### src/rtl/bcd_timer_pkg.sv
// bcd_timer_pkg: shared states, BCD constants and nibble clamp for the BCD countdown timer
package bcd_timer_pkg;
  typedef enum logic [1:0] {IDLE, RUN, PAUSE, EXPIRED} state_t;
  localparam logic [3:0] BCD_NINE = 4'd9;
  localparam logic [3:0] BCD_ZERO = 4'd0;
  localparam int NUM_DIGITS = 8;
  function automatic logic [3:0] clamp9(input logic [3:0] n);
    return (n > BCD_NINE) ? BCD_NINE : n;
  endfunction
endpackage

### src/rtl/bcd_digit_dec.sv
// bcd_digit_dec: combinational single BCD digit decrement with borrow
module bcd_digit_dec
  import bcd_timer_pkg::*;
(
  input  logic [3:0] digit,
  input  logic       borrow_in,
  output logic [3:0] digit_n,
  output logic       borrow_out
);
  assign borrow_out = borrow_in && (digit == BCD_ZERO);
  assign digit_n = !borrow_in ? digit : (digit == BCD_ZERO) ? BCD_NINE : digit - 4'd1;
endmodule

### src/rtl/bcd_countdown_timer.sv
// bcd_countdown_timer: loadable 8-digit BCD down-counter on the one_sec strobe
// with start/pause control, expiry flag, done pulse and optional auto-reload.
module bcd_countdown_timer
  import bcd_timer_pkg::*;
#(
  parameter logic AUTO_RELOAD = 1'b0
) (
  input  logic        clk,
  input  logic        reset,
  input  logic        one_sec,
  input  logic        load,
  input  logic [31:0] load_d,
  input  logic        start,
  input  logic        pause,
  output logic [3:0]  cnt_d0,
  output logic [3:0]  cnt_d1,
  output logic [3:0]  cnt_d2,
  output logic [3:0]  cnt_d3,
  output logic [3:0]  cnt_d4,
  output logic [3:0]  cnt_d5,
  output logic [3:0]  cnt_d6,
  output logic [3:0]  cnt_d7,
  output logic        running,
  output logic        expired,
  output logic        done,
  output logic        load_err
);
  state_t state, state_n;
  logic [31:0] cnt, cnt_n, rel, rel_n, lv, dec;
  logic [NUM_DIGITS:0] b;
  logic done_n, err_n, bad, is_zero, is_one;
  assign is_zero = (cnt == '0);
  assign is_one = (cnt == 32'h0000_0001);
  assign b[0] = one_sec && (state == RUN);
  for (genvar g = 0; g < NUM_DIGITS; g++) begin : g_dec
    bcd_digit_dec u_dec (
      .digit(cnt[4*g +: 4]),
      .borrow_in(b[g]),
      .digit_n(dec[4*g +: 4]),
      .borrow_out(b[g+1])
    );
  end
  always_comb begin
    bad = 1'b0;
    lv = '0;
    for (int i = 0; i < NUM_DIGITS; i++) begin
      lv[4*i +: 4] = clamp9(load_d[4*i +: 4]);
      bad = bad | (load_d[4*i +: 4] > BCD_NINE);
    end
  end
  // Priority: load > pause > start > one_sec; start in RUN falls through to the tick.
  always_comb begin
    state_n = state;
    cnt_n = cnt;
    rel_n = rel;
    done_n = 1'b0;
    err_n = 1'b0;
    if (load) begin
      cnt_n = lv;
      rel_n = lv;
      state_n = IDLE;
      err_n = bad;
    end else if (pause) begin
      state_n = (state == RUN) ? PAUSE : state;
    end else if (start && state != RUN) begin
      if (state == EXPIRED) begin
        cnt_n = (rel != '0) ? rel : cnt;
        state_n = (rel != '0) ? RUN : EXPIRED;
      end else begin
        state_n = is_zero ? EXPIRED : RUN;
        done_n = is_zero;
      end
    end else if (b[0]) begin
      if (is_one) begin
        done_n = 1'b1;
        cnt_n = AUTO_RELOAD ? rel : '0;
        state_n = AUTO_RELOAD ? RUN : EXPIRED;
      end else if (!b[NUM_DIGITS]) begin
        cnt_n = dec;
      end
    end
  end
  always_ff @(posedge clk or negedge reset) begin
    if (!reset) begin
      state <= IDLE;
      cnt <= '0;
      rel <= '0;
      running <= 1'b0;
      expired <= 1'b0;
      done <= 1'b0;
      load_err <= 1'b0;
    end else begin
      state <= state_n;
      cnt <= cnt_n;
      rel <= rel_n;
      running <= (state_n == RUN);
      expired <= (state_n == EXPIRED);
      done <= done_n;
      load_err <= err_n;
    end
  end
  assign cnt_d0 = cnt[3:0];
  assign cnt_d1 = cnt[7:4];
  assign cnt_d2 = cnt[11:8];
  assign cnt_d3 = cnt[15:12];
  assign cnt_d4 = cnt[19:16];
  assign cnt_d5 = cnt[23:20];
  assign cnt_d6 = cnt[27:24];
  assign cnt_d7 = cnt[31:28];
endmodule

### config.mk
export PLATFORM = asap7
export DESIGN_NAME = bcd_countdown_timer
export DESIGN_NICKNAME = d
export VERILOG_FILES = /design/src/rtl/bcd_timer_pkg.sv /design/src/rtl/bcd_digit_dec.sv /design/src/rtl/bcd_countdown_timer.sv
export SDC_FILE = /design/constraint.sdc
export NUM_CORES = 1
export LEC_CHECK = 0
export BUFFER_PORTS_ARGS = -buffer_cell BUFx3_ASAP7_75t_R
export CAP_MARGIN = 20
export CORE_ASPECT_RATIO = 1.25
export CORE_MARGIN = 1
export CORE_UTILIZATION = 25
export CORNER = BC
export CTS_CLUSTER_SIZE = 12
export DETAILED_ROUTE_END_ITERATION = 6
export GPL_TIMING_DRIVEN = 0
export SYNTH_ARGS = -nofsm -noshare
export SYNTH_HDL_FRONTEND = slang
export SYNTH_HIERARCHICAL = 1
export SYNTH_MINIMUM_KEEP_SIZE = 0
export SYNTH_SLANG_ARGS = --single-unit
### constraint.sdc
# times in ps, capacitances in fF
create_clock -name clk -period 655 [get_ports clk]
set_input_delay 65.5 -clock clk [delete_from_list [all_inputs] [get_ports clk]]
set_output_delay 65.5 -clock clk [all_outputs]
set_load 3 [all_outputs]
==> impl_metrics.env, run 1 <==
export IMPL_die_w_um=16.9
export IMPL_async_reset_ff_frac=1.00
export IMPL_worst_slew_pin_slew_ps=97.5
export IMPL_die_area_um2=351
export IMPL_syn_avg_cell_area_um2=0.131
export IMPL_grt_setup_unrepaired="no"
export IMPL_timing_worst_setup_path_type="flop to flop"
export IMPL_antenna_cells=0
export IMPL_hold_viol=0
export IMPL_post_drt_wl_per_cell_um=2.41
export IMPL_drv_slew=0
export IMPL_gr_total_overflow=0
export IMPL_io_pins=74
export IMPL_area_growth_pct=25.4
export IMPL_cp_common_cell="INVx2"
export IMPL_htreeDepth=3
export IMPL_numPortBuffers=73
export IMPL_start_kind="flop"
export IMPL_hp_class="input pin to asynchronous set/reset pin"
export IMPL_fill_cells=1350
export IMPL_postSynthCellCount=532
export IMPL_core_area_um2=274
export IMPL_cts_root_buf="BUFx4"
export IMPL_gp_congestion=0.562
export IMPL_finClkSkew_ps=4.61
export IMPL_ant_nets=0
export IMPL_peakVddDrop_v=0.00116
export IMPL_final_cell_count_no_fill=848
export IMPL_drt_iter0_drc=137
export IMPL_design_area_um2=87.6
export IMPL_ys_seq_area_frac=0.380
export IMPL_first_pass_iters=4
export IMPL_fp_dieH_um=20.7
export IMPL_nets=745
export IMPL_critPathTopFamily="simple AND/OR/NAND/NOR gates"
export IMPL_cap_violations=0
export IMPL_grt_pass1_vias=5322
export IMPL_timing_fmax_mhz=1570
export IMPL_cts_made_buffers=9
export IMPL_critPathBufInv=11
export IMPL_status="finished, final reports clean"
export IMPL_grt_pass1_wl_mm=2.97
export IMPL_finalSetupViolations=0
export IMPL_power_mw=0.444
export IMPL_worstSkewPairLatency_ps=51
export IMPL_arrival_ps=683
export IMPL_netlist_area_um2=69.8
export IMPL_final_seq_area_um2=26.5
export IMPL_synthFlopType="DFFASRHQNx1"
export IMPL_worst_path_max_fanout=10
export IMPL_routed_wl_mm=2.04
export IMPL_final_setup_tns_ps=0
export IMPL_grt_max_degree=71
export IMPL_synth_seq_cells=70
export IMPL_cp_slowest_cell="DFFASRHQNx1"
export IMPL_drc_errors=0
export IMPL_max_stage_delay_ps=48
export IMPL_worst_setup_path_end_kind="flop"
export IMPL_start_util=0.255
export IMPL_vias=6051
export IMPL_dp_cells=810
export IMPL_num_rows=68
export IMPL_post_drt_via_cell_ratio=7.14
export IMPL_cp_data_required_time_ps=700
export IMPL_cts_tree="built"
export IMPL_ys_types=33
export IMPL_dp_hpwl_mm=1.54
export IMPL_drive_gt1_frac=0.355
export IMPL_post_route_min_period_ps=638
export IMPL_clk_pin_slew_worst_paths_ps=19
export IMPL_grtUsageTotal=0.0689
export IMPL_clock_sinks=70
export IMPL_p_per_area_nw_per_um2=5070
export IMPL_placed_area_um2=83.2
export IMPL_min_period_over_period=0.974
export IMPL_relSlewSlack=0.695
export IMPL_clk_path_buf_depth=2
export IMPL_multi_input_area_um2=36.1
export IMPL_p_leak_nw=43.8
export IMPL_synth_warnings=40
[cell type report]
cell class / instances / area share
multi-input cells: 324 / 0.412
flip-flops and latches: 70 / 0.303
tie cells: 70 / 0.0350
plain buffers: 22 / 0.0266
repair buffers: 95 / 0.0983
inverters: 115 / 0.0590
clock buffers: 9 / 0.0105
well taps: 136 / 0.0453
clock inverters: 7 / 0.0103
[state kept, by name, indices dropped and copies added, names as in the netlist]
signal    flops
cnt          32
done          1
expired       1
load_err      1
rel          32
running       1
state         2
[synthesized netlist by cell type (all sizes together) (10+ instances only)]
cell,count,area [um2]
BUF,22,2.22
INV,115,5.15
AOI21,27,3.15
OA21,66,6.74
OAI22,10,1.46
OR3,18,1.57
DFFASRHQN,70,26.5
AO22,13,1.71
AO21,35,3.06
NAND2,10,0.875
AND3,11,0.962
AND4,20,2.07
OAI21,11,1.28
OA211,11,1.28
OR4,13,1.33
OA222,10,1.75
AND5,17,1.98
NOR2,15,1.37
[worst paths after layout]
path / start / endpoint / slack [ps] / cells past startpoint
worst min-delay path: reset / rel[25]$_DFFE_PN0P_ / 18 / 1
worst min register to register: rel[17]$_DFFE_PN0P_ / rel[17]$_DFFE_PN0P_ / 41 / 1
worst max register to register: state[0]$_DFF_PN0_ / cnt[4]$_DFFE_PN0P_ / 17 / 31
min in group clk: load_d[9] / rel[9]$_DFFE_PN0P_ / 26 / 3
max in group asynchronous: reset / rel[8]$_DFFE_PN0P_ / 569 / 2
worst max-delay path: state[0]$_DFF_PN0_ / cnt[4]$_DFFE_PN0P_ / 17 / 31
[report_power, final]
part | internal, mW | switching [mW]
Sequential | 0.149 | 0.0182
Clock | 0.0413 | 0.0711
Combinational | 0.0750 | 0.0894
[metrics by stage]
| stage | hold WS (ps) | util | worst slack [ps] |
|---|---|---|---|
| 6_report | 18.5 | 0.320 | 16.8 |
| 5_1_grt | 17.6 | 0.320 | 0.692 |
| 4_1_cts | 25.5 | 0.314 | 1.27 |
| 3_5_place_dp | 40.9 | 0.304 | -65.3 |
| 3_3_place_gp | 40.5 | 0.304 | -64.6 |
| 2_1_floorplan | 38.0 | - | 2.41 |
[repair_timing]
action	in CTS	in global routing
setup endpoints to repair	32	25
hold buffers	0	0
setup buffers	8	13
pin swaps	1	8
gates resized for setup	5	3
[per-layer routing]
layer	track usage	wire length, um
M2	0.155	770
M4	0.0154	170
M7	0	0
M5	0.0260	87
M6	0	0
M3	0.140	1010
[cells in the final DEF, fill, tap and decap left out, drive strengths merged]
master | synthesis | routed
OR5 | 1 | 1
AOI21 | 27 | 27
AO21 | 35 | 35
NOR2 | 15 | 15
XOR2 | 8 | 8
XNOR2 | 8 | 8
CKINVDC | 0 | 1
AOI22 | 5 | 5
OR2 | 5 | 5
OA22 | 4 | 4
DFFASRHQN | 70 | 70
AND3 | 11 | 11
TIEHI | 1 | 70
OAI22 | 10 | 10
OAI21 | 11 | 11
BUF | 22 | 126
INV | 115 | 121
AO221 | 4 | 4
OR3 | 18 | 18
OR4 | 13 | 13
OA21 | 66 | 66
OA222 | 10 | 10
AND2 | 2 | 2
AND4 | 20 | 20
AND5 | 17 | 17
NAND2 | 10 | 10
AO22 | 13 | 13
OA211 | 11 | 11
[cells by family (layout without fill, tap and decap cells)]
kind of cell              count (synthesis)  after routing  share of synthesized area
AOI/OAI and AO/OA                       196            196                      0.320
buffers and inverters                   137            248                      0.105
and+or+nand+nor                         112            112                      0.156
DFF                                      70             70                      0.380
xor gates and xnor gates                 16             16                     0.0384
other                                     1             70                   0.000626
(Power assumes the default switching activity.)
==> run 2: changes to the inputs <==
--- a/config.mk
+++ b/config.mk
@@ -5,6 +5,7 @@
 export SDC_FILE = /design/constraint.sdc
 export NUM_CORES = 1
 export LEC_CHECK = 0
+export ABC_CLOCK_PERIOD_IN_PS = 694
 export BUFFER_PORTS_ARGS = -buffer_cell BUFx3_ASAP7_75t_R
 export CAP_MARGIN = 20
 export CORE_ASPECT_RATIO = 1.25
==> constraint.sdc (replaced) <==
# times in ps, capacitances in fF
create_clock -name clk -period 694 [get_ports clk]
set_input_delay 69.4 -clock clk [delete_from_list [all_inputs] [get_ports clk]]
set_output_delay 69.4 -clock clk [all_outputs]
set_load 3 [all_outputs]
==> run 2 against run 1 <==
  * Clock power fell by 5%
  * Non-clock buffer count decreased by 6
  * Global-route usage about the same
  * Combinational power decreased by 5%
  * Largest cell class unchanged
  * Power decreased by 5.7%
  * Critical endpoint is now cnt[8]$_DFFE_PN0P_
  * Core utilization decreased by 0.33 points
  * Critical path type unchanged
  * First-iteration DRC count increased by 27%
==> impl_metrics.env, run 2 (synthesis results as in run 1) <==
export IMPL_start_kind="flop"
export IMPL_grt_max_degree=71
export IMPL_post_drt_wl_per_cell_um=2.40
export IMPL_p_per_area_nw_per_um2=4840
export IMPL_post_route_min_period_ps=666
export IMPL_relSlewSlack=0.652
export IMPL_die_area_um2=351
export IMPL_peakVddDrop_v=0.00111
export IMPL_post_drt_via_cell_ratio=7.06
export IMPL_dpl_worst_slack_ps=-35.5
export IMPL_clk_pin_slew_worst_paths_ps=19
export IMPL_grtUsageTotal=0.0689
export IMPL_worst_slew_pin_slew_ps=111
export IMPL_drv_slew=0
export IMPL_htreeDepth=3
export IMPL_core_area_um2=274
export IMPL_min_period_over_period=0.960
export IMPL_start_util=0.255
export IMPL_antenna_cells=0
export IMPL_finalSetupViolations=0
export IMPL_r2r_slack_ps=28
export IMPL_cts_tree="built"
export IMPL_drc_errors=0
export IMPL_numPortBuffers=73
export IMPL_p_seq_frac=0.377
export IMPL_p_comb_frac=0.369
export IMPL_routed_wl_mm=2.02
export IMPL_postCtsHoldBufs=0
export IMPL_hp_class="input pin to asynchronous set/reset pin"
export IMPL_hold_viol=0
export IMPL_dp_hpwl_mm=1.53
export IMPL_vias=5941
export IMPL_gp_congestion=0.577
export IMPL_timing_fmax_mhz=1500
export IMPL_cap_violations=0
export IMPL_p_leak_nw=42.7
export IMPL_final_common_cell="INVx1"
export IMPL_first_pass_iters=4
export IMPL_p_clk_frac=0.253
export IMPL_worst_path_max_fanout=10
export IMPL_cp_slowest_cell="DFFASRHQNx1"
export IMPL_max_stage_delay_ps=44
export IMPL_final_setup_tns_ps=0
export IMPL_status="finished, final reports clean"
export IMPL_grt_setup_unrepaired="no"
export IMPL_ant_nets=0
export IMPL_cts_root_buf="BUFx4"
export IMPL_grt_pass1_vias=5202
export IMPL_worst_setup_path_end_kind="flop"
export IMPL_fp_dieH_um=20.7
export IMPL_arrival_ps=711
export IMPL_io_pins=74
export IMPL_worstSkewPairLatency_ps=49
export IMPL_layout_setup_ws_ps=27.5
export IMPL_p_int_mw=0.255
export IMPL_gr_total_overflow=0
export IMPL_switching_share=0.392
export IMPL_clock_sinks=70
export IMPL_num_rows=68
export IMPL_timing_worst_setup_path_type="flop to flop"
export IMPL_top_regs="cnt x32, rel x32, state x2"
export IMPL_nets=739
export IMPL_cts_made_buffers=9
export IMPL_finClkSkew_ps=3.57
export IMPL_power_mw=0.419
export IMPL_grt_pass1_wl_mm=2.96
export IMPL_p_sw_mw=0.164
export IMPL_drt_iter0_drc=174
export IMPL_final_cell_mix="107 x INVx1, 90 x BUFx3, 70 x DFFASRHQNx1, 70 x TIEHIx1, 66 x OA21x2"
export IMPL_area_growth_pct=24.1
export IMPL_drive_gt1_frac=0.347
export IMPL_cp_data_required_time_ps=738
export IMPL_clk_path_buf_depth=2
export IMPL_die_w_um=16.9
==> run 2: repair_timing <==
item / 4_1_cts / 5_1_grt
setup endpoints to repair: 28 / 28
gates resized for setup: 1 / 4
setup buffers: 2 / 13
pin swaps: 0 / 2
==> run 2: area by class of cell <==
class	instances	area, um2
Buffer	22	2.27
Clock buffer	10	1.09
Clock inverter	6	0.539
Fill cell	1342	187
Inverter	115	5.15
Multi-Input combinational cell	324	36.0
Sequential cell	70	26.5
Tap cell	136	3.97
Tie cell	70	3.06
Timing Repair Buffer	89	8.02
==> run 2: power groups by stage <==
| stage | sequential [mW] | clock [mW] | combinational (mW) |
|---|---|---|---|
| 2_1_floorplan | 0.158 | 0 | 0.113 |
| 3_3_place_gp | 0.162 | 0 | 0.152 |
| 3_5_place_dp | 0.162 | 0 | 0.152 |
| 4_1_cts | 0.158 | 0.107 | 0.153 |
| 5_1_grt | 0.159 | 0.112 | 0.162 |
| 6_report | 0.158 | 0.106 | 0.155 |
==> run 2: through the flow <==
step | util | instance area (um2) | cells | hold WS, ps
after CTS | 0.311 | 85.0 | 828 | 30.2
after global routing | 0.317 | 86.6 | 842 | 23.5
final | 0.317 | 86.6 | 842 | 22.6
after global placement | 0.304 | 83.2 | 810 | 40.4
after detailed placement | 0.304 | 83.2 | 810 | 40.0
after floorplan | - | 72.9 | 601 | 38.0
==> run 2: path summary, 6_finish.rpt <==
kind / cells after the start / start / endpoint
worst max-delay path: 31 / state[0]$_DFF_PN0_ / cnt[8]$_DFFE_PN0P_
max in group asynchronous: 2 / reset / cnt[8]$_DFFE_PN0P_
min in group clk: 3 / load_d[9] / rel[9]$_DFFE_PN0P_
worst min register to register: 1 / rel[10]$_DFFE_PN0P_ / rel[10]$_DFFE_PN0P_
worst max register to register: 31 / state[0]$_DFF_PN0_ / cnt[8]$_DFFE_PN0P_
worst min-delay path: 1 / reset / rel[25]$_DFFE_PN0P_
==> run 2: worst max-delay path, delay by kind of cell (launching register included) <==
family | cells | cell delay [ps]
simple gates | 18 | 450
buf+inv | 11 | 132
flops | 1 | 44
compound gates | 2 | 26
==> run 2: metal layers <==
metal | vias up | routed length (um) | share of wire | GRT usage
M3 | 395 | 1020 | 0.51 | 0.140
M4 | 63 | 185 | 0.092 | 0.0153
M2 | 3337 | 733 | 0.36 | 0.157
M1 | 2144 | - | - | -
M5 | 2 | 75 | 0.037 | 0.0230
M7 | - | 0 | 0 | 0
M6 | 0 | 0 | 0 | 0
==> run 3: changes to the inputs <==
--- a/config.mk
+++ b/config.mk
@@ -5,7 +5,8 @@
 export SDC_FILE = /design/constraint.sdc
 export NUM_CORES = 1
 export LEC_CHECK = 0
-export ABC_CLOCK_PERIOD_IN_PS = 694
+export ABC_AREA = 1
+export ABC_CLOCK_PERIOD_IN_PS = 810
 export BUFFER_PORTS_ARGS = -buffer_cell BUFx3_ASAP7_75t_R
 export CAP_MARGIN = 20
 export CORE_ASPECT_RATIO = 1.25
==> constraint.sdc (replaced) <==
# times in ps, capacitances in fF
create_clock -name clk -period 810 [get_ports clk]
set_input_delay 81 -clock clk [delete_from_list [all_inputs] [get_ports clk]]
set_output_delay 81 -clock clk [all_outputs]
set_load 3 [all_outputs]
==> run 3 against run 2 <==
  * Cell area rose by 14%
  * Routed wire length fell by 2.6%
  * Fmax is 25% higher
  * Critical path type unchanged
==> impl_metrics.env, run 3 <==
export IMPL_synthFlopType="DFFASRHQNx1"
export IMPL_die_area_um2=410
export IMPL_io_pins=74
export IMPL_final_common_cell="NAND2x1"
export IMPL_cts_made_buffers=9
export IMPL_cp_data_required_time_ps=845
export IMPL_synth_top_area_frac=0.319
export IMPL_clk_path_buf_depth=2
export IMPL_first_pass_iters=4
export IMPL_fp_dieH_um=22.4
export IMPL_cts_setup_buffers=0
export IMPL_synth_most_common_cell="NAND2x1"
export IMPL_dr_wl_m3_mm=1.04
export IMPL_final_seq_area_um2=26.5
export IMPL_worstSkewPairLatency_ps=49
export IMPL_drt_iter0_drc=115
export IMPL_fill_cells=1675
export IMPL_ys_seq_area_frac=0.319
export IMPL_num_rows=75
export IMPL_syn_avg_cell_area_um2=0.125
export IMPL_worst_slew_pin_slew_ps=82.9
export IMPL_status="finished, final reports clean"
export IMPL_m2Wirelength_um=717
export IMPL_gp_congestion=0.542
export IMPL_grt_util_m3=0.128
export IMPL_post_drt_via_cell_ratio=6.00
export IMPL_vias=5836
export IMPL_start_kind="flop"
export IMPL_timing_worst_setup_path_type="flop to flop"
export IMPL_worst_path_max_fanout=10
export IMPL_finClkSkew_ps=3.48
export IMPL_p_leak_nw=54.1
export IMPL_synth_warnings=40
export IMPL_gr_usage_m2=0.121
export IMPL_numPortBuffers=73
export IMPL_core_area_um2=329
export IMPL_peakVddDrop_v=0.00104
export IMPL_m4_usage=0.0156
export IMPL_cts_tree="built"
export IMPL_grt_max_degree=71
export IMPL_r2r_slack_ps=279
export IMPL_grtUsageTotal=0.0591
export IMPL_netlist_area_um2=83.1
export IMPL_postSynthCellCount=663
export IMPL_drive_gt1_frac=0.283
export IMPL_area_growth_pct=19.3
export IMPL_die_w_um=18.3
export IMPL_dr_wl_m4_um=119
export IMPL_min_period_over_period=0.656
export IMPL_dp_cells=955
export IMPL_max_stage_delay_ps=58
export IMPL_htreeDepth=3
export IMPL_design_area_um2=99.1
export IMPL_finalSetupViolations=0
export IMPL_final_cell_count_no_fill=972
export IMPL_postCtsHoldBufs=0
export IMPL_worst_setup_path_end_kind="flop"
export IMPL_ys_top_cells_by_area="DFFASRHQNx1 32%, NAND2x1 17%, NOR2x2 5.6%"
export IMPL_clock_sinks=70
export IMPL_p_per_area_nw_per_um2=4180
export IMPL_routed_wl_mm=1.97
export IMPL_post_cts_resized=0
export IMPL_final_cell_mix="165 x NAND2x1, 90 x INVx1, 74 x BUFx3, 70 x DFFASRHQNx1, 70 x TIEHIx1"
export IMPL_start_util=0.252
export IMPL_synth_seq_cells=70
export IMPL_worstPathCellList="NAND3x1 > INVx1 > NAND3x2 > INVx3 > NAND3x2 > INVx3 > NAND3x2 > INVx3 > NAND3x2 > INVx3 > NAND3x2 > INVx3 > NAND3x2 > INVx3 > NAND3x2 > INVx3 > NAND3x2 > INVx3 > AND2x2 > OAI21x1 > BUFx6f > NAND2x1 > NAND2x1"
export IMPL_grt_pass1_vias=5626
export IMPL_ant_nets=0
export IMPL_post_drt_wl_per_cell_um=2.02
export IMPL_drc_errors=0
export IMPL_cp_slowest_cell="DFFASRHQNx1"
export IMPL_hold_viol=0
export IMPL_top_regs="cnt x32, rel x32, state x2"
export IMPL_placed_area_um2=96.8
export IMPL_antenna_cells=0
export IMPL_dp_hpwl_mm=1.56
export IMPL_synth_largest_area_cell="DFFASRHQNx1"
export IMPL_clk_pin_slew_worst_paths_ps=18
export IMPL_grt_setup_unrepaired="no"
export IMPL_nets=855
export IMPL_multi_input_area_um2=48.5
export IMPL_cap_violations=0
export IMPL_final_setup_tns_ps=0
export IMPL_drv_slew=0
export IMPL_gr_total_overflow=0
export IMPL_arrival_ps=566
export IMPL_async_reset_ff_frac=1.00
export IMPL_cts_root_buf="BUFx4"
export IMPL_synth_commonest_cells="165 x NAND2x1, 90 x INVx1, 70 x DFFASRHQNx1, 42 x AO21x1, 39 x NOR2x1"
export IMPL_post_route_min_period_ps=531
export IMPL_top_usage_layer="M3"
export IMPL_relSlewSlack=0.741
export IMPL_hp_class="input pin to asynchronous set/reset pin"
export IMPL_ys_types=28
export IMPL_timing_fmax_mhz=1880
export IMPL_grt_pass1_wl_mm=3.00
run 3: changes by cell type after synthesis, moves of 18 or more:
cell	change
NAND2x1	+155
AND4x1	-18
NOR2x2	+31
OA21x2	-52
AND2x2	+22
OAI21x1	+27
NOR2x1	+25
run 3: where the power goes:
part           switching (mW)  total (mW)  internal [mW]  leakage [nW]
registers              0.0118       0.128          0.116          7.89
logic                   0.110       0.180         0.0695          44.6
clock network          0.0510       0.107         0.0555          1.63
total                   0.173       0.414          0.241          54.1
run 3: cell type report:
cell class / instances / share of cell area
timing repair buffer: 74 / 0.0677
inverter: 117 / 0.0605
tie: 70 / 0.0309
multi-input combinational: 454 / 0.489
clock inverter: 3 / 0.00279
sequential: 70 / 0.268
tap: 150 / 0.0441
buffer: 21 / 0.0200
clock buffer: 13 / 0.0171
run 3: logic make-up after synthesis:
group           synth area share
compound gates             0.175
xor+xnor                  0.0323
buf+inv                   0.0960
flops                      0.319
other cells             0.000527
simple gates               0.377
run 3: worst paths after layout:
kind	start	depth (start not counted)	to
max	state[1]$_DFF_PN0_	23	cnt[11]$_DFFE_PN0P_
max reg2reg	state[1]$_DFF_PN0_	23	cnt[11]$_DFFE_PN0P_
min in group clk	rel[24]$_DFFE_PN0P_	1	rel[24]$_DFFE_PN0P_
min reg2reg	rel[24]$_DFFE_PN0P_	1	rel[24]$_DFFE_PN0P_
max in group asynchronous	reset	2	cnt[27]$_DFFE_PN0P_
min	reset	1	cnt[11]$_DFFE_PN0P_
run 3: metrics by stage:
stage | total power, mW | setup slack (ps) | utilization | hold slack (ps)
2_1_floorplan | 0.272 | 324 | - | 38.7
3_3_place_gp | 0.311 | 259 | 0.294 | 39.8
3_5_place_dp | 0.311 | 258 | 0.294 | 40.3
4_1_cts | 0.417 | 285 | 0.300 | 40.4
5_1_grt | 0.430 | 261 | 0.301 | 32.0
6_report | 0.414 | 279 | 0.301 | 34.2
run 3: critical path, delay by kind of cell, from the launching register on:
| kind | cells | cell delay [ps] |
|---|---|---|
| compound gates | 1 | 27 |
| buf+inv | 10 | 173 |
| flops | 1 | 58 |
| simple gates | 12 | 231 |
run 3: routing by layer:
metal	share of wire	up-vias
M2	0.36	3255
M7	0	-
M4	0.061	59
M3	0.53	245
M1	-	2277
M6	0	0
M5	0.044	0
